This design was run with a modified .lib file in place of the original IHP SG13G2 PDK's. Gate delays, capacitances and power were changed (see the excerpt below), so these are not the results of the original IHP SG13G2. The PDK's .lef, .gds and wire RC files are unchanged.

## config.mk

```make
export PLATFORM = ihp-sg13g2
export DESIGN_NAME = alu_fwd_ctrl_flat
export DESIGN_NICKNAME = d
export VERILOG_FILES = /design/src/rtl/cpu_pkg.sv /design/src/rtl/alu_fwd_ctrl_if.sv /design/src/rtl/alu_fwd_cmp.sv /design/src/rtl/alu_fwd_ctrl.sv /design/src/flat_wrapper.sv
export SDC_FILE = /design/constraint.sdc
export NUM_CORES = 1
export LEC_CHECK = 0
export BUFFER_PORTS_ARGS = -buffer_cell sg13g2_buf_2
export CAP_MARGIN = 20
export CORE_AREA = 18 18 81 84
export CTS_CLUSTER_DIAMETER = 80
export DETAILED_ROUTE_END_ITERATION = 8
export DIE_AREA = 0 0 99 102
export GPL_TIMING_DRIVEN = 0
export LIB_FILES = /design/modified/sg13g2_stdcell_typ_1p20V_25C.lib
export PLACE_DENSITY = 0.61
export RECOVER_POWER = 25
export SLEW_MARGIN = 20
export SYNTH_ARGS = -nofsm -noshare
export SYNTH_HDL_FRONTEND = slang
export SYNTH_SLANG_ARGS = --single-unit
```

## constraint.sdc

```tcl
create_clock -name clk -period 1.5 [get_ports clk]
set_input_delay 0.375 -clock clk [delete_from_list [all_inputs] [get_ports clk]]
set_output_delay 0.375 -clock clk [all_outputs]
set_load 0.1 [all_outputs]
```

## src/rtl/cpu_pkg.sv

```systemverilog
// cpu_pkg: shared widths, operand-select codes and the pipeline slot record
package cpu_pkg;

  localparam int REG_AW = 3;

  localparam logic [1:0] SEL_REG    = 2'b00;
  localparam logic [1:0] SEL_FWD_B  = 2'b01;
  localparam logic [1:0] SEL_FWD_A  = 2'b10;
  localparam logic [1:0] SEL_FWD_AB = 2'b11;

  typedef struct packed {
    logic              valid;
    logic [REG_AW-1:0] rd;
    logic              rd_we;
    logic              is_load;
  } slot_t;

endpackage

```

## src/rtl/alu_fwd_ctrl_if.sv

```systemverilog
// alu_fwd_ctrl_if: decode-side request and EX/WB slot status of the forwarding controller
interface alu_fwd_ctrl_if #(
  parameter int REG_AW = cpu_pkg::REG_AW
) ();

  logic              id_valid;
  logic [REG_AW-1:0] id_rs1;
  logic [REG_AW-1:0] id_rs2;
  logic              id_rs1_used;
  logic              id_rs2_used;
  logic [REG_AW-1:0] id_rd;
  logic              id_rd_we;
  logic              id_is_load;
  logic              flush;
  logic              ext_stall;
  logic              id_ready;
  logic              ex_valid;
  logic [1:0]        ex_select;
  logic [REG_AW-1:0] ex_rd;
  logic              ex_rd_we;
  logic              wb_valid;
  logic [REG_AW-1:0] wb_rd;
  logic              wb_rd_we;

  modport master (
    output id_valid, id_rs1, id_rs2, id_rs1_used, id_rs2_used, id_rd, id_rd_we,
           id_is_load, flush, ext_stall,
    input  id_ready, ex_valid, ex_select, ex_rd, ex_rd_we, wb_valid, wb_rd, wb_rd_we
  );

  modport slave (
    input  id_valid, id_rs1, id_rs2, id_rs1_used, id_rs2_used, id_rd, id_rd_we,
           id_is_load, flush, ext_stall,
    output id_ready, ex_valid, ex_select, ex_rd, ex_rd_we, wb_valid, wb_rd, wb_rd_we
  );

endinterface

```

## src/rtl/alu_fwd_cmp.sv

```systemverilog
// alu_fwd_cmp: does one decode source read the register the EX instruction is producing
module alu_fwd_cmp #(
  parameter int REG_AW   = cpu_pkg::REG_AW,
  parameter int ZERO_REG = 1
) (
  input  logic              ex_valid_i,
  input  logic              ex_rd_we_i,
  input  logic [REG_AW-1:0] ex_rd_i,
  input  logic              src_used_i,
  input  logic [REG_AW-1:0] src_i,
  output logic              match_o
);

  logic zero_hit;

  // r0 never produces a forwardable value when it is hard-wired
  assign zero_hit = (ZERO_REG != 0) && (ex_rd_i == '0);
  assign match_o  = ex_valid_i & ex_rd_we_i & src_used_i & (src_i == ex_rd_i) & ~zero_hit;

endmodule

```

## src/rtl/alu_fwd_ctrl.sv

```systemverilog
// alu_fwd_ctrl: ID->EX->WB issue/forwarding controller with one-bubble load-use interlock
// Optional ALU_FWD_STATS_EN adds saturating forward and load-use stall counters.
module alu_fwd_ctrl #(
  parameter int REG_AW   = cpu_pkg::REG_AW,
  parameter int ZERO_REG = 1
) (
  input  logic         clk,
  input  logic         rst_n,
  alu_fwd_ctrl_if.slave bus
`ifdef ALU_FWD_STATS_EN
  ,
  output logic [15:0]  fwd_cnt,
  output logic [15:0]  stall_cnt
`endif
);

  import cpu_pkg::*;

  slot_t             ex_q, ex_d;
  logic [1:0]        sel_q, sel_d;
  logic              wb_valid_q;
  logic [REG_AW-1:0] wb_rd_q;
  logic              wb_rd_we_q;
  logic              match_a, match_b, load_use, issue;

  alu_fwd_cmp #(.REG_AW(REG_AW), .ZERO_REG(ZERO_REG)) u_cmp_a (
    .ex_valid_i (ex_q.valid),
    .ex_rd_we_i (ex_q.rd_we),
    .ex_rd_i    (ex_q.rd),
    .src_used_i (bus.id_rs1_used),
    .src_i      (bus.id_rs1),
    .match_o    (match_a)
  );

  alu_fwd_cmp #(.REG_AW(REG_AW), .ZERO_REG(ZERO_REG)) u_cmp_b (
    .ex_valid_i (ex_q.valid),
    .ex_rd_we_i (ex_q.rd_we),
    .ex_rd_i    (ex_q.rd),
    .src_used_i (bus.id_rs2_used),
    .src_i      (bus.id_rs2),
    .match_o    (match_b)
  );

  // a load's result is not on exout yet, so a dependent op waits one slot; flush overrides
  always_comb begin
    load_use = bus.id_valid & ex_q.is_load & (match_a | match_b);
    issue    = bus.id_valid & ~bus.flush & ~load_use;
    ex_d     = issue ? slot_t'{1'b1, bus.id_rd, bus.id_rd_we, bus.id_is_load} : slot_t'('0);
    sel_d    = issue ? {match_a & ~ex_q.is_load, match_b & ~ex_q.is_load} : SEL_REG;
  end

  assign bus.id_ready  = ~bus.ext_stall & (bus.flush | ~load_use);
  assign bus.ex_valid  = ex_q.valid;
  assign bus.ex_select = sel_q;
  assign bus.ex_rd     = ex_q.rd;
  assign bus.ex_rd_we  = ex_q.rd_we;
  assign bus.wb_valid  = wb_valid_q;
  assign bus.wb_rd     = wb_rd_q;
  assign bus.wb_rd_we  = wb_rd_we_q;

  // EX/WB slots advance together and freeze as a whole under ext_stall
  always_ff @(posedge clk or negedge rst_n) begin
    if (!rst_n) begin
      ex_q       <= '0;
      sel_q      <= SEL_REG;
      wb_valid_q <= 1'b0;
      wb_rd_q    <= '0;
      wb_rd_we_q <= 1'b0;
    end else if (!bus.ext_stall) begin
      ex_q       <= ex_d;
      sel_q      <= sel_d;
      wb_valid_q <= ex_q.valid;
      wb_rd_q    <= ex_q.rd;
      wb_rd_we_q <= ex_q.rd_we;
    end
  end

`ifdef ALU_FWD_STATS_EN
  logic [15:0] fwd_cnt_q, fwd_cnt_d, stall_cnt_q, stall_cnt_d;

  // counters saturate instead of wrapping so long runs still read as "at least this many"
  always_comb begin
    fwd_cnt_d   = (issue && sel_d != SEL_REG && fwd_cnt_q != 16'hFFFF) ? fwd_cnt_q + 16'd1 : fwd_cnt_q;
    stall_cnt_d = (load_use && !bus.flush && stall_cnt_q != 16'hFFFF) ? stall_cnt_q + 16'd1 : stall_cnt_q;
  end

  // statistics registers hold with the pipe during ext_stall
  always_ff @(posedge clk or negedge rst_n) begin
    if (!rst_n) begin
      fwd_cnt_q   <= '0;
      stall_cnt_q <= '0;
    end else if (!bus.ext_stall) begin
      fwd_cnt_q   <= fwd_cnt_d;
      stall_cnt_q <= stall_cnt_d;
    end
  end

  assign fwd_cnt   = fwd_cnt_q;
  assign stall_cnt = stall_cnt_q;
`endif

endmodule

```

## src/flat_wrapper.sv

```systemverilog
// flat-port wrapper written by rule: the top's interface ports become plain ports
module alu_fwd_ctrl_flat import cpu_pkg::*;
#(
  parameter int REG_AW   = cpu_pkg::REG_AW,
  parameter int ZERO_REG = 1
)
  (clk, rst_n, bus_id_valid, bus_id_rs1, bus_id_rs2, bus_id_rs1_used, bus_id_rs2_used, bus_id_rd, bus_id_rd_we, bus_id_is_load, bus_flush, bus_ext_stall, bus_id_ready, bus_ex_valid, bus_ex_select, bus_ex_rd, bus_ex_rd_we, bus_wb_valid, bus_wb_rd, bus_wb_rd_we);
  alu_fwd_ctrl_if #(.REG_AW(REG_AW)) bus_i ();
  input  logic clk;
  input  logic rst_n;
  input wire logic [$bits(bus_i.id_valid)-1:0] bus_id_valid;
  input wire logic [$bits(bus_i.id_rs1)-1:0] bus_id_rs1;
  input wire logic [$bits(bus_i.id_rs2)-1:0] bus_id_rs2;
  input wire logic [$bits(bus_i.id_rs1_used)-1:0] bus_id_rs1_used;
  input wire logic [$bits(bus_i.id_rs2_used)-1:0] bus_id_rs2_used;
  input wire logic [$bits(bus_i.id_rd)-1:0] bus_id_rd;
  input wire logic [$bits(bus_i.id_rd_we)-1:0] bus_id_rd_we;
  input wire logic [$bits(bus_i.id_is_load)-1:0] bus_id_is_load;
  input wire logic [$bits(bus_i.flush)-1:0] bus_flush;
  input wire logic [$bits(bus_i.ext_stall)-1:0] bus_ext_stall;
  output wire logic [$bits(bus_i.id_ready)-1:0] bus_id_ready;
  output wire logic [$bits(bus_i.ex_valid)-1:0] bus_ex_valid;
  output wire logic [$bits(bus_i.ex_select)-1:0] bus_ex_select;
  output wire logic [$bits(bus_i.ex_rd)-1:0] bus_ex_rd;
  output wire logic [$bits(bus_i.ex_rd_we)-1:0] bus_ex_rd_we;
  output wire logic [$bits(bus_i.wb_valid)-1:0] bus_wb_valid;
  output wire logic [$bits(bus_i.wb_rd)-1:0] bus_wb_rd;
  output wire logic [$bits(bus_i.wb_rd_we)-1:0] bus_wb_rd_we;
  assign bus_i.id_valid = bus_id_valid;
  assign bus_i.id_rs1 = bus_id_rs1;
  assign bus_i.id_rs2 = bus_id_rs2;
  assign bus_i.id_rs1_used = bus_id_rs1_used;
  assign bus_i.id_rs2_used = bus_id_rs2_used;
  assign bus_i.id_rd = bus_id_rd;
  assign bus_i.id_rd_we = bus_id_rd_we;
  assign bus_i.id_is_load = bus_id_is_load;
  assign bus_i.flush = bus_flush;
  assign bus_i.ext_stall = bus_ext_stall;
  assign bus_id_ready = bus_i.id_ready;
  assign bus_ex_valid = bus_i.ex_valid;
  assign bus_ex_select = bus_i.ex_select;
  assign bus_ex_rd = bus_i.ex_rd;
  assign bus_ex_rd_we = bus_i.ex_rd_we;
  assign bus_wb_valid = bus_i.wb_valid;
  assign bus_wb_rd = bus_i.wb_rd;
  assign bus_wb_rd_we = bus_i.wb_rd_we;
  alu_fwd_ctrl #(.REG_AW(REG_AW), .ZERO_REG(ZERO_REG)) u_core (.clk(clk), .rst_n(rst_n), .bus(bus_i));
endmodule
```

## ihp-sg13g2_excerpts/config.mk

```make
# Excerpt of ihp-sg13g2/config.mk
# The design's config.mk overrides what is set with ?=.
export DONT_USE_CELLS += \
sg13g2_lgcp_1 \
sg13g2_sighold \
sg13g2_slgcp_1 \
sg13g2_dfrbp_2
export CORE_MARGIN ?= 17.5
export PLACE_DENSITY ?= 0.65
export MIN_ROUTING_LAYER    ?= Metal2
export MAX_ROUTING_LAYER    ?= Metal5
```

## ihp-sg13g2_excerpts/tech.lef

```lef
# Excerpt of ihp-sg13g2/lef/sg13g2_tech.lef
LAYER Metal1
  TYPE ROUTING ;
  DIRECTION HORIZONTAL ;
  PITCH 0.42 ;
  WIDTH 0.16 ;
END Metal1
LAYER Metal2
  TYPE ROUTING ;
  DIRECTION VERTICAL ;
  PITCH 0.48 ;
  WIDTH 0.20 ;
END Metal2
LAYER Metal3
  TYPE ROUTING ;
  DIRECTION HORIZONTAL ;
  PITCH 0.42 ;
  WIDTH 0.20 ;
END Metal3
LAYER Metal4
  TYPE ROUTING ;
  DIRECTION VERTICAL ;
  PITCH 0.48 ;
  WIDTH 0.20 ;
END Metal4
LAYER Metal5
  TYPE ROUTING ;
  DIRECTION HORIZONTAL ;
  PITCH 0.42 ;
  WIDTH 0.20 ;
END Metal5
# Excerpt of ihp-sg13g2/lef/sg13g2_stdcell.lef
SITE CoreSite
  CLASS CORE ;
  SIZE 0.48 BY 3.78 ;
END CoreSite
```

## ihp-sg13g2_excerpts/setRC.tcl

```tcl
# Excerpt of ihp-sg13g2/setRC.tcl
# kohm/um and pF/um, for estimates until the routed wires are extracted.
set_layer_rc -layer Metal2 -resistance 2.53519E-03 -capacitance 1.69121E-04
set_layer_rc -layer Metal3 -resistance 1.54329E-03 -capacitance 1.82832E-04
set_layer_rc -layer Metal4 -resistance 6.31424E-04 -capacitance 1.66454E-04
set_layer_rc -layer Metal5 -resistance 6.84051E-04 -capacitance 8.57431E-05
set_wire_rc -signal -resistance 2.07259E-03 -capacitance 1.73072E-04
set_wire_rc -clock -resistance 2.48603E-03 -capacitance 1.44812E-04
```

## ihp-sg13g2_excerpts/modified/cells.lib

```liberty
/* Modified .lib (not the original IHP SG13G2 values) */
/* Excerpt of the modified library that the flow read. It holds, for a selection of cell families,
   the type with the most total area after synthesis of the first run. Some cells of the worst setup
   path after layout of the first run are included. Delay tables are given for some arcs of that
   path, cut to the rows and columns near its slews and loads. Where several tables fit an arc's
   edges, the slowest sets its delay; tables that set no delay on this path are left out. Further
   tables are examples, with their first few index points only. Everything else is left out. */
/* /design/modified/sg13g2_stdcell_typ_1p20V_25C.lib (modified) */
library (sg13g2_stdcell_typ_1p20V_25C) {
  delay_model : table_lookup;
  capacitive_load_unit (1,pf);
  leakage_power_unit : "1pW";
  time_unit : "1ns";
  voltage_unit : "1V";
  input_threshold_pct_fall : 50;
  input_threshold_pct_rise : 50;
  nom_voltage : 1.2;
  output_threshold_pct_fall : 50;
  output_threshold_pct_rise : 50;
  slew_lower_threshold_pct_fall : 20;
  slew_lower_threshold_pct_rise : 20;
  slew_upper_threshold_pct_fall : 80;
  slew_upper_threshold_pct_rise : 80;
  power_lut_template (POWER_7x7ds1) {
    variable_1 : input_transition_time;
    variable_2 : total_output_net_capacitance;
  }
  lu_table_template (TIMING_DELAY_7x7ds1) {
    variable_1 : input_net_transition;
    variable_2 : total_output_net_capacitance;
  }
  power_lut_template (passive_POWER_7x1ds1) {
    variable_1 : input_transition_time;
  }
  cell (sg13g2_a21o_1) {
    area : 12.7008;
    cell_leakage_power : 61.7354;
    pin (X) {
      direction : "output";
      function : "((A1*A2)+B1)";
      internal_power () {
        related_pin : "B1";
        rise_power (POWER_7x7ds1) {
          index_1 ("0.0186, 0.0966");
          index_2 ("0.001, 0.0234, 0.039");
          values ( \
            "0.00374613, 0.00399556, 0.00399642", \
            "0.00353273, 0.00374442, 0.00382479" \
          );
        }
      }
    }
    pin (A1) {
      direction : "input";
      capacitance : 0.00211971;
      rise_capacitance : 0.00211378;
      fall_capacitance : 0.00212565;
    }
    pin (A2) {
      direction : "input";
      capacitance : 0.00218973;
      rise_capacitance : 0.00222408;
      fall_capacitance : 0.00215536;
    }
    pin (B1) {
      direction : "input";
      capacitance : 0.00205267;
      rise_capacitance : 0.00210285;
      fall_capacitance : 0.0020025;
    }
  }
  cell (sg13g2_a21oi_2) {
    area : 14.5152;
    pin (Y) {
      direction : "output";
      function : "!((A1*A2)+B1)";
      timing () {
        related_pin : "A2";
        timing_sense : negative_unate;
        timing_type : combinational;
        cell_fall (TIMING_DELAY_7x7ds1) {
          index_1 ("0.0186, 0.0966");
          index_2 ("0.001, 0.0468, 0.078");
          values ( \
            "0.0354308, 0.119995, 0.175797", \
            "0.0597694, 0.152521, 0.208766" \
          );
        }
      }
    }
    pin (A1) {
      direction : "input";
      capacitance : 0.00453417;
      rise_capacitance : 0.00449133;
      fall_capacitance : 0.00457701;
    }
    pin (A2) {
      direction : "input";
      capacitance : 0.00474262;
      rise_capacitance : 0.00481366;
      fall_capacitance : 0.00467158;
    }
    pin (B1) {
      direction : "input";
      capacitance : 0.00439929;
      rise_capacitance : 0.00450969;
      fall_capacitance : 0.00428888;
    }
  }
  cell (sg13g2_and2_1) {
    area : 9.072;
    cell_leakage_power : 52.2918;
    pin (X) {
      direction : "output";
      function : "(A*B)";
      timing () {
        related_pin : "A";
        timing_sense : positive_unate;
        timing_type : combinational;
        cell_rise (TIMING_DELAY_7x7ds1) {
          index_1 ("0.0186, 0.0966, 0.174");
          index_2 ("0.001, 0.0234");
          values ( \
            "0.0735902, 0.149941", \
            "0.109321, 0.186752", \
            "0.132768, 0.211116" \
          );
        }
      }
    }
    pin (A) {
      direction : "input";
      capacitance : 0.00239001;
      rise_capacitance : 0.00239171;
      fall_capacitance : 0.0023883;
    }
    pin (B) {
      direction : "input";
      capacitance : 0.00238395;
      rise_capacitance : 0.00243413;
      fall_capacitance : 0.00233378;
    }
  }
  cell (sg13g2_buf_1) {
    area : 7.2576;
    cell_leakage_power : 70.6029;
    pin (X) {
      direction : "output";
      function : "A";
    }
    pin (A) {
      direction : "input";
      capacitance : 0.0024671;
      rise_capacitance : 0.00249908;
      fall_capacitance : 0.00243511;
    }
  }
  cell (sg13g2_buf_2) {
    area : 9.072;
    pin (X) {
      direction : "output";
      function : "A";
      timing () {
        related_pin : "A";
        timing_sense : positive_unate;
        timing_type : combinational;
        cell_fall (TIMING_DELAY_7x7ds1) {
          index_1 ("0.0186, 0.0966");
          index_2 ("0.001, 0.0468, 0.078, 0.1296, 0.216");
          values ( \
            "0.0482277, 0.0968287, 0.124588, 0.169996, 0.245751", \
            "0.0768897, 0.126518, 0.154344, 0.199725, 0.275456" \
          );
        }
      }
    }
    pin (A) {
      direction : "input";
      capacitance : 0.00285499;
      rise_capacitance : 0.00290267;
      fall_capacitance : 0.00280732;
    }
  }
  cell (sg13g2_dfrbpq_1) {
    area : 48.9888;
    cell_leakage_power : 193.996;
    pin (Q) {
      direction : "output";
      function : "IQ";
      timing () {
        related_pin : "CLK";
        timing_sense : non_unate;
        timing_type : rising_edge;
        cell_rise (TIMING_DELAY_7x7ds1) {
          index_1 ("0.0186, 0.0966");
          index_2 ("0.001, 0.0234");
          values ( \
            "0.118797, 0.168383", \
            "0.147351, 0.197374" \
          );
        }
      }
    }
    pin (CLK) {
      direction : "input";
      capacitance : 0.00271429;
      rise_capacitance : 0.00290996;
      fall_capacitance : 0.002486;
      internal_power () {
        rise_power (passive_POWER_7x1ds1) {
          index_1 ("0.0186, 0.0966");
          values ( \
            "0.00718042, 0.00692933" \
          );
        }
      }
    }
    pin (D) {
      direction : "input";
      capacitance : 0.00139123;
      rise_capacitance : 0.00138134;
      fall_capacitance : 0.00140113;
    }
    pin (RESET_B) {
      direction : "input";
      capacitance : 0.00498493;
      rise_capacitance : 0.00499466;
      fall_capacitance : 0.00497681;
    }
    ff (IQ,IQN) {
      clear : "RESET_B'";
      clocked_on : "CLK";
      next_state : "D";
    }
  }
  cell (sg13g2_inv_1) {
    area : 5.4432;
    cell_leakage_power : 42.2121;
    pin (Y) {
      direction : "output";
      function : "!(A)";
      timing () {
        related_pin : "A";
        timing_sense : negative_unate;
        timing_type : combinational;
        cell_rise (TIMING_DELAY_7x7ds1) {
          index_1 ("0.0186, 0.0966");
          index_2 ("0.001, 0.0234");
          values ( \
            "0.0152179, 0.0628237", \
            "0.0294767, 0.0942605" \
          );
        }
      }
    }
    pin (A) {
      direction : "input";
      capacitance : 0.0028101;
      rise_capacitance : 0.00286082;
      fall_capacitance : 0.0027594;
    }
  }
  cell (sg13g2_mux2_1) {
    area : 18.144;
    cell_leakage_power : 133.023;
    pin (X) {
      direction : "output";
      function : "(!S*A0)+(S*A1)";
      timing () {
        related_pin : "A0";
        timing_sense : positive_unate;
        timing_type : combinational;
        cell_rise (TIMING_DELAY_7x7ds1) {
          index_1 ("0.0186, 0.0966, 0.174");
          index_2 ("0.001, 0.0234");
          values ( \
            "0.0598771, 0.1134", \
            "0.0867929, 0.140568", \
            "0.105109, 0.159561" \
          );
        }
      }
      internal_power () {
        related_pin : "S";
        rise_power (POWER_7x7ds1) {
          index_1 ("0.0186, 0.0966, 0.174");
          index_2 ("0.001, 0.0234");
          values ( \
            "0.0058999, 0.00614729", \
            "0.00584053, 0.00607537", \
            "0.00582025, 0.00600907" \
          );
        }
      }
    }
    pin (A0) {
      direction : "input";
      capacitance : 0.00286397;
      rise_capacitance : 0.0029077;
      fall_capacitance : 0.00282022;
    }
    pin (A1) {
      direction : "input";
      capacitance : 0.00297115;
      rise_capacitance : 0.00301471;
      fall_capacitance : 0.00292759;
    }
    pin (S) {
      direction : "input";
      capacitance : 0.00520182;
      rise_capacitance : 0.00524949;
      fall_capacitance : 0.00515415;
    }
  }
  cell (sg13g2_nand2_1) {
    area : 7.2576;
    cell_leakage_power : 28.436;
    pin (Y) {
      direction : "output";
      function : "!(A*B)";
    }
    pin (A) {
      direction : "input";
      capacitance : 0.00230874;
      rise_capacitance : 0.00234211;
      fall_capacitance : 0.00227538;
    }
    pin (B) {
      direction : "input";
      capacitance : 0.0023825;
      rise_capacitance : 0.00247682;
      fall_capacitance : 0.00228816;
    }
  }
  cell (sg13g2_nand2b_1) {
    area : 9.072;
    pin (Y) {
      direction : "output";
      function : "!(!A_N*B)";
      timing () {
        related_pin : "B";
        timing_sense : negative_unate;
        timing_type : combinational;
        cell_fall (TIMING_DELAY_7x7ds1) {
          index_1 ("0.0186, 0.0966, 0.174");
          index_2 ("0.001, 0.0234, 0.039");
          values ( \
            "0.0329342, 0.11528, 0.170922", \
            "0.0532171, 0.14613, 0.202577", \
            "0.0656205, 0.172983, 0.232242" \
          );
        }
      }
    }
    pin (A_N) {
      direction : "input";
      capacitance : 0.00179374;
      rise_capacitance : 0.00181768;
      fall_capacitance : 0.00176981;
    }
    pin (B) {
      direction : "input";
      capacitance : 0.0024203;
      rise_capacitance : 0.00251497;
      fall_capacitance : 0.00232563;
    }
  }
  cell (sg13g2_nor2_1) {
    area : 7.2576;
    cell_leakage_power : 33.9986;
    pin (Y) {
      direction : "output";
      function : "!(A+B)";
    }
    pin (A) {
      direction : "input";
      capacitance : 0.00331434;
      rise_capacitance : 0.00328328;
      fall_capacitance : 0.00334541;
    }
    pin (B) {
      direction : "input";
      capacitance : 0.00318178;
      rise_capacitance : 0.00326212;
      fall_capacitance : 0.00310142;
    }
  }
  cell (sg13g2_nor3_1) {
    area : 9.072;
    pin (Y) {
      direction : "output";
      function : "!(A+B+C)";
      timing () {
        related_pin : "A";
        timing_sense : negative_unate;
        timing_type : combinational;
        cell_rise (TIMING_DELAY_7x7ds1) {
          index_1 ("0.0186, 0.0966");
          index_2 ("0.001, 0.0234");
          values ( \
            "0.055272, 0.198433", \
            "0.0736848, 0.218148" \
          );
        }
      }
    }
    pin (A) {
      direction : "input";
      capacitance : 0.00328197;
      rise_capacitance : 0.00323744;
      fall_capacitance : 0.00332648;
    }
    pin (B) {
      direction : "input";
      capacitance : 0.00329426;
      rise_capacitance : 0.00328379;
      fall_capacitance : 0.00330475;
    }
    pin (C) {
      direction : "input";
      capacitance : 0.00315965;
      rise_capacitance : 0.00324404;
      fall_capacitance : 0.00307526;
    }
  }
  cell (sg13g2_o21ai_1) {
    area : 9.072;
    cell_leakage_power : 72.1848;
    pin (Y) {
      direction : "output";
      function : "!((A1+A2)*B1)";
      timing () {
        related_pin : "A1";
        timing_sense : negative_unate;
        timing_type : combinational;
        cell_rise (TIMING_DELAY_7x7ds1) {
          index_1 ("0.0186, 0.0966, 0.174");
          index_2 ("0.001, 0.0234, 0.039");
          values ( \
            "0.0715204, 0.239281, 0.354153", \
            "0.102023, 0.273954, 0.389129", \
            "0.121856, 0.303629, 0.419225" \
          );
        }
      }
    }
    pin (A1) {
      direction : "input";
      capacitance : 0.0028321;
      rise_capacitance : 0.00290991;
      fall_capacitance : 0.00275429;
    }
    pin (A2) {
      direction : "input";
      capacitance : 0.0028061;
      rise_capacitance : 0.00296313;
      fall_capacitance : 0.00264907;
    }
    pin (B1) {
      direction : "input";
      capacitance : 0.00269609;
      rise_capacitance : 0.00277168;
      fall_capacitance : 0.0026205;
    }
  }
  cell (sg13g2_or2_1) {
    area : 9.072;
    cell_leakage_power : 74.6817;
    pin (X) {
      direction : "output";
      function : "(A+B)";
      timing () {
        related_pin : "A";
        timing_sense : positive_unate;
        timing_type : combinational;
        cell_rise (TIMING_DELAY_7x7ds1) {
          index_1 ("0.0186, 0.0966, 0.174");
          index_2 ("0.001, 0.0234");
          values ( \
            "0.0496027, 0.10766", \
            "0.0823068, 0.140825", \
            "0.103397, 0.16268" \
          );
        }
      }
    }
    pin (A) {
      direction : "input";
      capacitance : 0.00251812;
      rise_capacitance : 0.00250849;
      fall_capacitance : 0.00252775;
    }
    pin (B) {
      direction : "input";
      capacitance : 0.00234306;
      rise_capacitance : 0.00239594;
      fall_capacitance : 0.00229018;
    }
  }
  cell (sg13g2_xor2_1) {
    area : 14.5152;
    cell_leakage_power : 96.1048;
    pin (X) {
      direction : "output";
      function : "(A^B)";
      timing () {
        related_pin : "A";
        timing_sense : positive_unate;
        timing_type : combinational;
        when : "!B";
        cell_fall (TIMING_DELAY_7x7ds1) {
          index_1 ("0.0186, 0.0966, 0.174");
          index_2 ("0.001, 0.0234, 0.039");
          values ( \
            "0.0604833, 0.102941, 0.127377", \
            "0.0804416, 0.123599, 0.148156", \
            "0.0938559, 0.138209, 0.162935" \
          );
        }
      }
    }
    pin (A) {
      direction : "input";
      capacitance : 0.00649216;
      rise_capacitance : 0.00656942;
      fall_capacitance : 0.00641487;
    }
    pin (B) {
      direction : "input";
      capacitance : 0.00580324;
      rise_capacitance : 0.00589495;
      fall_capacitance : 0.00571153;
    }
  }
}
```

The following results are with the modified .lib, not the original.
; ---- Use of the excerpt's cells after synthesis of the first run
[synth_cells_by_type]
columns = cell, count, area_um2
row1 = dfrbpq_1, 13, 636.9
row2 = a21o_1, 6, 76.2
row3 = mux2_1, 4, 72.6
row4 = and2_1, 7, 63.5
row5 = xor2_1, 4, 58.1
row6 = nor2_1, 4, 29.0
row7 = buf_1, 3, 21.8
row8 = nand2_1, 3, 21.8
row9 = nand2b_1, 2, 18.1
row10 = nor3_1, 2, 18.1
row11 = o21ai_1, 2, 18.1
row12 = or2_1, 2, 18.1
row13 = a21oi_2, 1, 14.5
row14 = inv_1, 1, 5.4
row15 = types not in the excerpt (6), 9, 107.0
row16 = all cells, 63, 1179.4

; ---- Worst setup path after layout of the first run, arc by arc
; Extracted parasitics: loads include the wires, and delays are computed at the effective capacitance, not at the whole load.
[layout_path_start]
path_type = input to output
port_arrival_ns = 0.3750
[layout_path_arcs]
columns = cell, arc, edge_in_out, input_wire_delay_ns, in_slew_ns, fanout, load_cap_pF, cell_delay_ns
row1 = buf_2, A->X, fall->fall, 0.0000, 0.0001, 1, 0.0087, 0.0495
row2 = xor2_1, A->X, fall->fall, 0.0001, 0.0201, 1, 0.0044, 0.0673
row3 = nor3_1, A->Y, fall->rise, 0.0000, 0.0410, 2, 0.0111, 0.1253
row4 = nand2b_1, B->Y, rise->fall, 0.0002, 0.1244, 2, 0.0070, 0.0840
row5 = a21oi_1, A2->Y, fall->rise, 0.0000, 0.0546, 1, 0.0064, 0.0874
row6 = a21oi_2, A2->Y, rise->fall, 0.0001, 0.0722, 1, 0.0047, 0.0594
row7 = buf_2, A->X, fall->fall, 0.0000, 0.0410, 1, 0.1022, 0.1536
[layout_capture]
arrival_ns = 1.0032
required_time_ns = 1.1250
slack_ns = 0.1218

The following results are with the modified .lib, not the original.
==> results of run 1 <==
[state kept, by name, summed over array words and instances (netlist names)]
register / cells
u_core.bus.ex_rd: 3
u_core.bus.wb_valid: 1
u_core.bus.wb_rd_we: 1
u_core.bus.wb_rd: 3
u_core.bus.ex_select: 2
u_core.bus.ex_valid: 1
u_core.ex_q: 1
u_core.bus.ex_rd_we: 1
[logic make-up (layout without fill, tap and decap cells)]
group                  Yosys count  in the layout
AND/OR/NAND/NOR                 23             23
AO/OA/AOI/OAI                   13             13
flip-flops                      13             13
buffers and inverters            5             42
XOR/XNOR                         4              4
multiplexers                     5              5
[cell usage after synthesis]
cell,n,area [um^2]
nor3_1,2,18.1
dfrbpq_1,13,637
mux2_1,4,72.6
xor2_1,4,58.1
and2_1,7,63.5
a21oi_1,3,27.2
nand2b_1,2,18.1
nand2_1,3,21.8
a21o_1,6,76.2
o21ai_1,2,18.1
or2_1,2,18.1
buf_4,1,14.5
a21oi_2,1,14.5
buf_1,3,21.8
nor2_1,4,29.0
mux2_2,1,20.0
nand3b_1,1,12.7
nand3_1,2,18.1
inv_1,1,5.44
a221oi_1,1,14.5
[cell usage in the layout (no fill, tap or decap)]
| cell | n |
|---|---|
| buf_1 | 8 |
| nand3b_1 | 1 |
| and2_1 | 7 |
| buf_4 | 1 |
| nand3_1 | 2 |
| a21oi_2 | 2 |
| a21oi_1 | 2 |
| nand2b_1 | 2 |
| nand2_1 | 3 |
| mux2_2 | 1 |
| buf_2 | 32 |
| a21o_1 | 6 |
| dfrbpq_1 | 13 |
| o21ai_1 | 2 |
| or2_1 | 2 |
| mux2_1 | 4 |
| inv_1 | 1 |
| xor2_1 | 4 |
| a221oi_1 | 1 |
| nor3_1 | 2 |
| nor2_1 | 4 |
[report_power, final]
part	switching [mW]	internal (mW)	total, mW
Clock	0.0672	0.0450	0.112
Combinational	0.0964	0.0367	0.133
Sequential	0.0108	0.319	0.330
[critical path, delay by kind of cell]
kind | cells | cell delay (ns)
AOI/OAI and AO/OA | 2 | 0.15
xor gates and xnor gates | 1 | 0.07
and+or+nand+nor | 2 | 0.21
buffers and inverters | 2 | 0.20
[per-stage QoR]
stage               setup slack, ns  instances
global route                  0.102        100
floorplan                     0.195         63
global placement              0.150         93
detailed placement            0.132         96
finish                        0.122        100
CTS                           0.130        100
[cell type report]
type                       count  area [um^2]  share of cell area
buffer                         4         36.3              0.0240
clock buffer                   4         36.3              0.0240
inverter                       1         5.44             0.00360
multi-input combinational     45          506               0.335
sequential                    13          637               0.421
timing repair buffer          33          290               0.192
[worst paths after layout]
kind	startpoint	endpoint	slack, ns	depth (start not counted)
worst max-delay path	bus_id_rs1[1]	bus_id_ready	0.12	7
worst min-delay path	u_core.bus.ex_select[0]	u_core.bus.ex_select[0]	0.24	2
worst max register to register	u_core.bus.ex_rd[2]	u_core.bus.ex_rd[1]	0.53	5
worst min register to register	u_core.bus.ex_select[0]	u_core.bus.ex_select[0]	0.24	2
max in group asynchronous	rst_n	u_core.bus.ex_rd[1]	0.91	2
min in group asynchronous	rst_n	u_core.bus.ex_valid	0.50	2
[routing by layer]
metal | share of wire | track usage | vias up | wire, um
Metal2 | 0.50 | 0.0790 | 221 | 1200
Metal4 | 0.010 | 0 | 0 | 25
Metal3 | 0.49 | 0.0621 | 9 | 1170
Metal5 | 0 | 0 | - | 0
Metal1 | - | - | 297 | -
==> results.sh, run 1 <==
export IMPL_routed_wirelength_um=2390
export IMPL_die_h_um=102
export IMPL_path_clk_slew_ns=0.06
export IMPL_tns_ns=0
export IMPL_core_area_mm2=0.00401
export IMPL_drc_errors=0
export IMPL_track_usage=0.0349
export IMPL_grt_pass1_vias=580
export IMPL_area_growth_pct=28.2
export IMPL_vias=527
export IMPL_timing_slew_headroom=0.861
export IMPL_setup_viol=0
export IMPL_synth_mux_area_frac=0.0785
export IMPL_maxSlewViolCount=0
export IMPL_placed_area_mm2=0.00148
export IMPL_power_leakage_nw=112
export IMPL_p_per_area_mw_per_mm2=381
export IMPL_die_w_um=99
export IMPL_synth_simple_gate_area_frac=0.169
export IMPL_netlist_instances=63
export IMPL_initial_core_util=0.294
export IMPL_min_path_type="reg -> reg"
export IMPL_total_power_mw=0.575
export IMPL_crit_path_end_kind="primary output"
export IMPL_grt_overflow=0
export IMPL_start_kind="input port"
export IMPL_critPathMaxStageDelay_ns=0.15
export IMPL_synth_seq_area_share=0.540
export IMPL_grt_pass1_wl_um=3830
export IMPL_clock_latency_ns=0.13
export IMPL_synth_warnings=1
export IMPL_synth_compound_area_share=0.128
export IMPL_final_core_utilization=0.377
export IMPL_crit_required_ns=1.12
export IMPL_grt_start_max_net_pins=9
export IMPL_port_buffers=30
export IMPL_fill_cells=266
export IMPL_die_area_mm2=0.0101
export IMPL_ios=31
export IMPL_nWellTaps=0
export IMPL_min_period_ns=1.38
export IMPL_synth_comb_area_leader="simple AND/OR/NAND/NOR gates"
export IMPL_cts_resized=0
export IMPL_nets=119
export IMPL_dp_hpwl_um=2040
export IMPL_worstPathMaxFanout=2
export IMPL_syn_area_mm2=0.00118
export IMPL_rsz0062_at_grt="false"
export IMPL_critPathSlowestCell="buf_2"
export IMPL_antennaDiodeCount=0
export IMPL_wl_per_cell_um=23.9
export IMPL_max_freq_mhz=726
export IMPL_stdcell_area_mm2=0.00151
export IMPL_synth_seq_cells=13
export IMPL_numCtsBuffers=3
export IMPL_ctsLongestPathBuffers=2
export IMPL_drv_fanout=0
export IMPL_max_cap_viol_count=0
export IMPL_finClkSkew_ns=0.00208
export IMPL_globalplace_congestion=0.555
export IMPL_max_slew_worst_pin_slew_ns=0.348
export IMPL_path_cells="buf_2 > xor2_1 > nor3_1 > nand2b_1 > a21oi_1 > a21oi_2 > buf_2"
export IMPL_synth_xor_area_share=0.0492
export IMPL_cts_hold_buf=0
export IMPL_critPathKind="in -> out"
export IMPL_finalCritPeriodShare=0.919
export IMPL_cts_setup_buffers=0
export IMPL_ant_nets=0
export IMPL_h_tree_depth=1
export IMPL_antenna_found_initial=0
export IMPL_crit_path_frequent_cell="buf_2"
export IMPL_synthDistinctLibCells=20
export IMPL_tritoncts_num_sinks=13
export IMPL_layout_drive_gt1_share=0.360
export IMPL_root_buffer="buf_2"
export IMPL_rows=17
export IMPL_synth_fp_nets=81
export IMPL_whs_ns=0.238
export IMPL_vias_per_cell=5.27
export IMPL_vdd_ir_drop_worst_mv=1.81
export IMPL_synth_area_per_cell_um2=18.7
export IMPL_dr_pass1_iters=4
export IMPL_worstPathArrival_ns=1.00
export IMPL_drt_initial_drc_count=35
export IMPL_cts_tree="built"
export IMPL_hold_viol_final=0
export IMPL_status="completed"
No activity file was read; power rests on OpenSTA's default activity.
==> run 2: changes to the inputs <==
--- a/config.mk
+++ b/config.mk
@@ -9,9 +9,9 @@
 export CAP_MARGIN = 20
 export CORE_AREA = 18 18 81 84
 export CTS_CLUSTER_DIAMETER = 80
+export CTS_CLUSTER_SIZE = 7
 export DETAILED_ROUTE_END_ITERATION = 8
 export DIE_AREA = 0 0 99 102
-export GPL_TIMING_DRIVEN = 0
 export LIB_FILES = /design/modified/sg13g2_stdcell_typ_1p20V_25C.lib
 export PLACE_DENSITY = 0.61
 export RECOVER_POWER = 25
The following results are with the modified .lib, not the original.
==> results.sh, run 2 (synthesis results as in run 1) <==
export IMPL_status="completed"
export IMPL_critPathSlowestCell="buf_2"
export IMPL_cts_hold_buf=0
export IMPL_path_cells="buf_2 > xor2_1 > nor3_1 > nand2b_1 > a21oi_1 > a21oi_2 > buf_2"
export IMPL_grt_pass1_wl_um=3760
export IMPL_max_slew_worst_pin_slew_ns=0.303
export IMPL_cts_setup_buffers=0
export IMPL_critPathMaxStageDelay_ns=0.15
export IMPL_holdPathEnd="u_core.bus.ex_select[0]"
export IMPL_crit_required_ns=1.12
export IMPL_finClkSkew_ns=0.00159
export IMPL_min_period_ns=1.36
export IMPL_grt_pass1_vias=578
export IMPL_die_area_mm2=0.0101
export IMPL_routed_wirelength_um=2420
export IMPL_setup_ws_ns=0.139
export IMPL_cts_tree="built"
export IMPL_max_cap_viol_count=0
export IMPL_area_growth_pct=24.5
export IMPL_clock_latency_ns=0.13
export IMPL_h_tree_depth=1
export IMPL_die_w_um=99
export IMPL_final_cell_mix="32 x buf_2, 13 x dfrbpq_1, 7 x and2_1, 6 x a21o_1"
export IMPL_wl_per_cell_um=25.4
export IMPL_maxSlewViolCount=0
export IMPL_crit_path_end_kind="primary output"
export IMPL_layout_drive_gt1_share=0.368
export IMPL_critPathKind="in -> out"
export IMPL_dp_hpwl_um=2000
export IMPL_crit_path_frequent_cell="buf_2"
export IMPL_vias_per_cell=5.46
export IMPL_reg2reg_to="u_core.bus.ex_rd_we"
export IMPL_grt_start_max_net_pins=9
export IMPL_ios=31
export IMPL_max_freq_mhz=735
export IMPL_finalCritPeriodShare=0.907
export IMPL_final_common_cell="buf_2"
export IMPL_antennaDiodeCount=0
export IMPL_critPathTopFamily="buffers and inverters"
export IMPL_ant_nets=0
export IMPL_power_leakage_nw=114
export IMPL_drc_errors=0
export IMPL_dr_pass1_iters=3
export IMPL_rsz0062_at_grt="false"
export IMPL_drv_fanout=0
export IMPL_min_path_type="reg -> reg"
export IMPL_hold_start="u_core.bus.ex_select[0]"
export IMPL_tritoncts_num_sinks=13
export IMPL_antenna_found_initial=0
export IMPL_nets=114
export IMPL_grt_overflow=0
export IMPL_nWellTaps=0
export IMPL_final_cells=95
export IMPL_hold_viol_final=0
export IMPL_ff2ff_path_depth=5
export IMPL_globalplace_congestion=0.560
export IMPL_whs_path_depth=2
export IMPL_cp_num_buf_inv=2
export IMPL_numCtsBuffers=3
export IMPL_final_core_utilization=0.366
export IMPL_root_buffer="buf_2"
export IMPL_core_area_mm2=0.00401
export IMPL_drt_initial_drc_count=13
export IMPL_path_clk_slew_ns=0.06
export IMPL_cts_resized=0
export IMPL_track_usage=0.0344
export IMPL_vdd_ir_drop_worst_mv=2.75
export IMPL_ctsLongestPathBuffers=2
export IMPL_port_buffers=30
export IMPL_worstPathMaxFanout=2
export IMPL_tns_ns=0
export IMPL_r2r_setup_slack_ns=0.55
export IMPL_startpoint="bus_id_rs1[1]"
export IMPL_r2r_start="u_core.bus.ex_rd[2]"
export IMPL_dpl_worst_slack_ns=0.148
export IMPL_die_h_um=102
export IMPL_timing_slew_headroom=0.879
export IMPL_p_per_area_mw_per_mm2=390
export IMPL_initial_core_util=0.294
export IMPL_setup_viol=0
export IMPL_worstPathArrival_ns=0.99
export IMPL_dp_cells=91
export IMPL_vias=519
export IMPL_rows=17
export IMPL_start_kind="input port"
export IMPL_path_depth=7
[run 2: cell count changes in the layout (fill, tap and decap cells not counted), sizes merged]
cell,before,now
buf,41,36
[run 2: where the power goes]
part	internal [mW]	switching, mW	total (mW)
Sequential	0.319	0.0114	0.331
Clock	0.0449	0.0669	0.112
Combinational	0.0342	0.0960	0.130
Total	0.398	0.174	0.573
[run 2: final cells by class]
type                            count  area (um^2)
Sequential cell                    13          637
Timing Repair Buffer               32          283
Multi-Input combinational cell     45          506
Inverter                            1         5.44
Clock buffer                        4         36.3
Fill cell                         271         2540
[run 2: tightest hold or removal path, delay by kind of cell (launching register included)]
family / cells / cell delay, ns
compound gates: 1 / 0.04
flops: 1 / 0.14
simple gates: 1 / 0.03
[run 2: worst max path at each step]
| stage | endpoint | slack [ns] |
|---|---|---|
| floorplan | bus_id_ready | 0.19 |
| global placement | bus_id_ready | 0.17 |
| detailed placement | bus_id_ready | 0.15 |
| CTS | bus_id_ready | 0.15 |
| global route | bus_id_ready | 0.10 |
| finish | bus_id_ready | 0.14 |
[run 2: metal layers]
layer	vias up	global-route usage	wire [um]
Metal1	288	-	-
Metal2	229	0.0780	1200
Metal3	2	0.0609	1210
Metal4	0	0	1
Metal5	-	0	0
[run 2: metrics by stage]
step	area [um^2]	total power [mW]	hold WS, ns
after floorplan	1180	0.429	0.259
after global placement	1440	0.466	0.224
after detailed placement	1440	0.468	0.224
after CTS	1470	0.581	0.239
after global routing	1470	0.603	0.257
final	1470	0.573	0.235
==> run 3: changes to the inputs <==
--- a/config.mk
+++ b/config.mk
@@ -5,6 +5,7 @@
 export SDC_FILE = /design/constraint.sdc
 export NUM_CORES = 1
 export LEC_CHECK = 0
+export ABC_CLOCK_PERIOD_IN_PS = 1650
 export BUFFER_PORTS_ARGS = -buffer_cell sg13g2_buf_2
 export CAP_MARGIN = 20
 export CORE_AREA = 18 18 81 84
==> constraint.sdc (replaced) <==
create_clock -name clk -period 1.65 [get_ports clk]
set_input_delay 0.4125 -clock clk [delete_from_list [all_inputs] [get_ports clk]]
set_output_delay 0.4125 -clock clk [all_outputs]
set_load 0.1 [all_outputs]
The following results are with the modified .lib, not the original.
==> results.sh, run 3 (synthesis results as in run 1) <==
export IMPL_cts_resized=0
export IMPL_drc_errors=0
export IMPL_die_w_um=99
export IMPL_tritoncts_num_sinks=13
export IMPL_root_buffer="buf_2"
export IMPL_r2r_start="u_core.bus.ex_rd[2]"
export IMPL_crit_path_end_kind="primary output"
export IMPL_rows=17
export IMPL_track_usage=0.0344
export IMPL_total_power_mw=0.521
export IMPL_max_freq_mhz=697
export IMPL_finClkSkew_ns=0.000532
export IMPL_die_area_mm2=0.0101
export IMPL_initial_core_util=0.294
export IMPL_setup_viol=0
export IMPL_vias=521
export IMPL_setup_ws_ns=0.214
export IMPL_vias_per_cell=5.48
export IMPL_numCtsBuffers=3
export IMPL_rsz0062_at_grt="false"
export IMPL_crit_required_ns=1.24
export IMPL_grt_pass1_vias=600
export IMPL_maxSlewViolCount=0
export IMPL_min_path_type="reg -> reg"
export IMPL_clock_latency_ns=0.13
export IMPL_finalCritPeriodShare=0.870
export IMPL_layout_drive_gt1_share=0.358
export IMPL_p_per_area_mw_per_mm2=356
export IMPL_antennaDiodeCount=0
export IMPL_timing_slew_headroom=0.869
export IMPL_port_buffers=30
export IMPL_final_common_cell="buf_2"
export IMPL_max_slew_worst_pin_slew_ns=0.329
export IMPL_area_growth_pct=24.0
export IMPL_path_clk_slew_ns=0.05
export IMPL_nWellTaps=0
export IMPL_dr_pass1_iters=4
export IMPL_ctsLongestPathBuffers=2
export IMPL_hold_start="u_core.bus.wb_valid"
export IMPL_globalplace_congestion=0.547
export IMPL_cts_hold_buf=0
export IMPL_grt_start_max_net_pins=9
export IMPL_cts_setup_buffers=0
export IMPL_status="completed"
export IMPL_power_leakage_nw=114
export IMPL_nets=114
export IMPL_tns_ns=0
export IMPL_whs_path_depth=1
export IMPL_drt_initial_drc_count=20
export IMPL_hold_viol_final=0
export IMPL_worstPathArrival_ns=1.02
export IMPL_cts_tree="built"
export IMPL_dp_hpwl_um=1960
export IMPL_wl_per_cell_um=24.5
export IMPL_drv_fanout=0
export IMPL_critPathKind="in -> out"
export IMPL_min_period_ns=1.44
export IMPL_core_area_mm2=0.00401
export IMPL_vdd_ir_drop_worst_mv=2.17
export IMPL_die_h_um=102
export IMPL_grt_pass1_wl_um=3740
export IMPL_start_kind="input port"
export IMPL_routed_wirelength_um=2330
export IMPL_ios=31
export IMPL_ff2ff_path_depth=5
export IMPL_worstPathMaxFanout=2
export IMPL_ant_nets=0
export IMPL_dpl_worst_slack_ns=0.224
export IMPL_final_cell_mix="32 x buf_2, 13 x dfrbpq_1, 7 x and2_1, 6 x a21o_1"
export IMPL_h_tree_depth=1
export IMPL_grt_overflow=0
export IMPL_antenna_found_initial=0
export IMPL_startpoint="bus_id_rs1[1]"
export IMPL_max_cap_viol_count=0
## run 3: cell type report
type | count | area [um^2]
clock buffer | 4 | 36.3
fill | 271 | 2550
inverter | 1 | 5.44
multi-input combinational | 45 | 501
sequential | 13 | 637
timing repair buffer | 32 | 283
## run 3: per-layer routing
| metal | GRT usage | routed length [um] |
|---|---|---|
| Metal4 | 0 | 2 |
| Metal3 | 0.0680 | 1310 |
| Metal5 | 0 | 0 |
| Metal2 | 0.0691 | 1010 |
## run 3: critical path: stages
cell and delay, ns:
buf_2 0.05, xor2_1 0.07, nor3_1 0.12, nand2b_1 0.08, a21oi_1 0.08, a21oi_1 0.06
buf_2 0.15
## run 3: path summary, 6_finish.rpt
path,slack (ns),end
setup / recovery,0.21,bus_id_ready
hold / removal,0.24,u_core.bus.wb_valid
setup reg to reg,0.69,u_core.bus.ex_rd[1]
hold reg to reg,0.24,u_core.bus.wb_valid
max in group asynchronous,0.94,u_core.bus.wb_valid
min in group asynchronous,0.52,u_core.bus.ex_rd[2]
## run 3: power by group
group | total [mW] | internal (mW) | switching [mW]
sequential | 0.300 | 0.290 | 0.00995
combinational | 0.118 | 0.0310 | 0.0868
clock | 0.103 | 0.0409 | 0.0615
total | 0.521 | 0.362 | 0.158
## run 3: through the flow
stage	area [um^2]	std cells	util	hold slack, ns
final	1460	95	0.365	0.243
after global routing	1460	95	0.365	0.258
after CTS	1470	95	0.366	0.243
after detailed placement	1430	91	0.357	0.229
after global placement	1430	91	0.357	0.231
after floorplan	1180	63	-	0.259
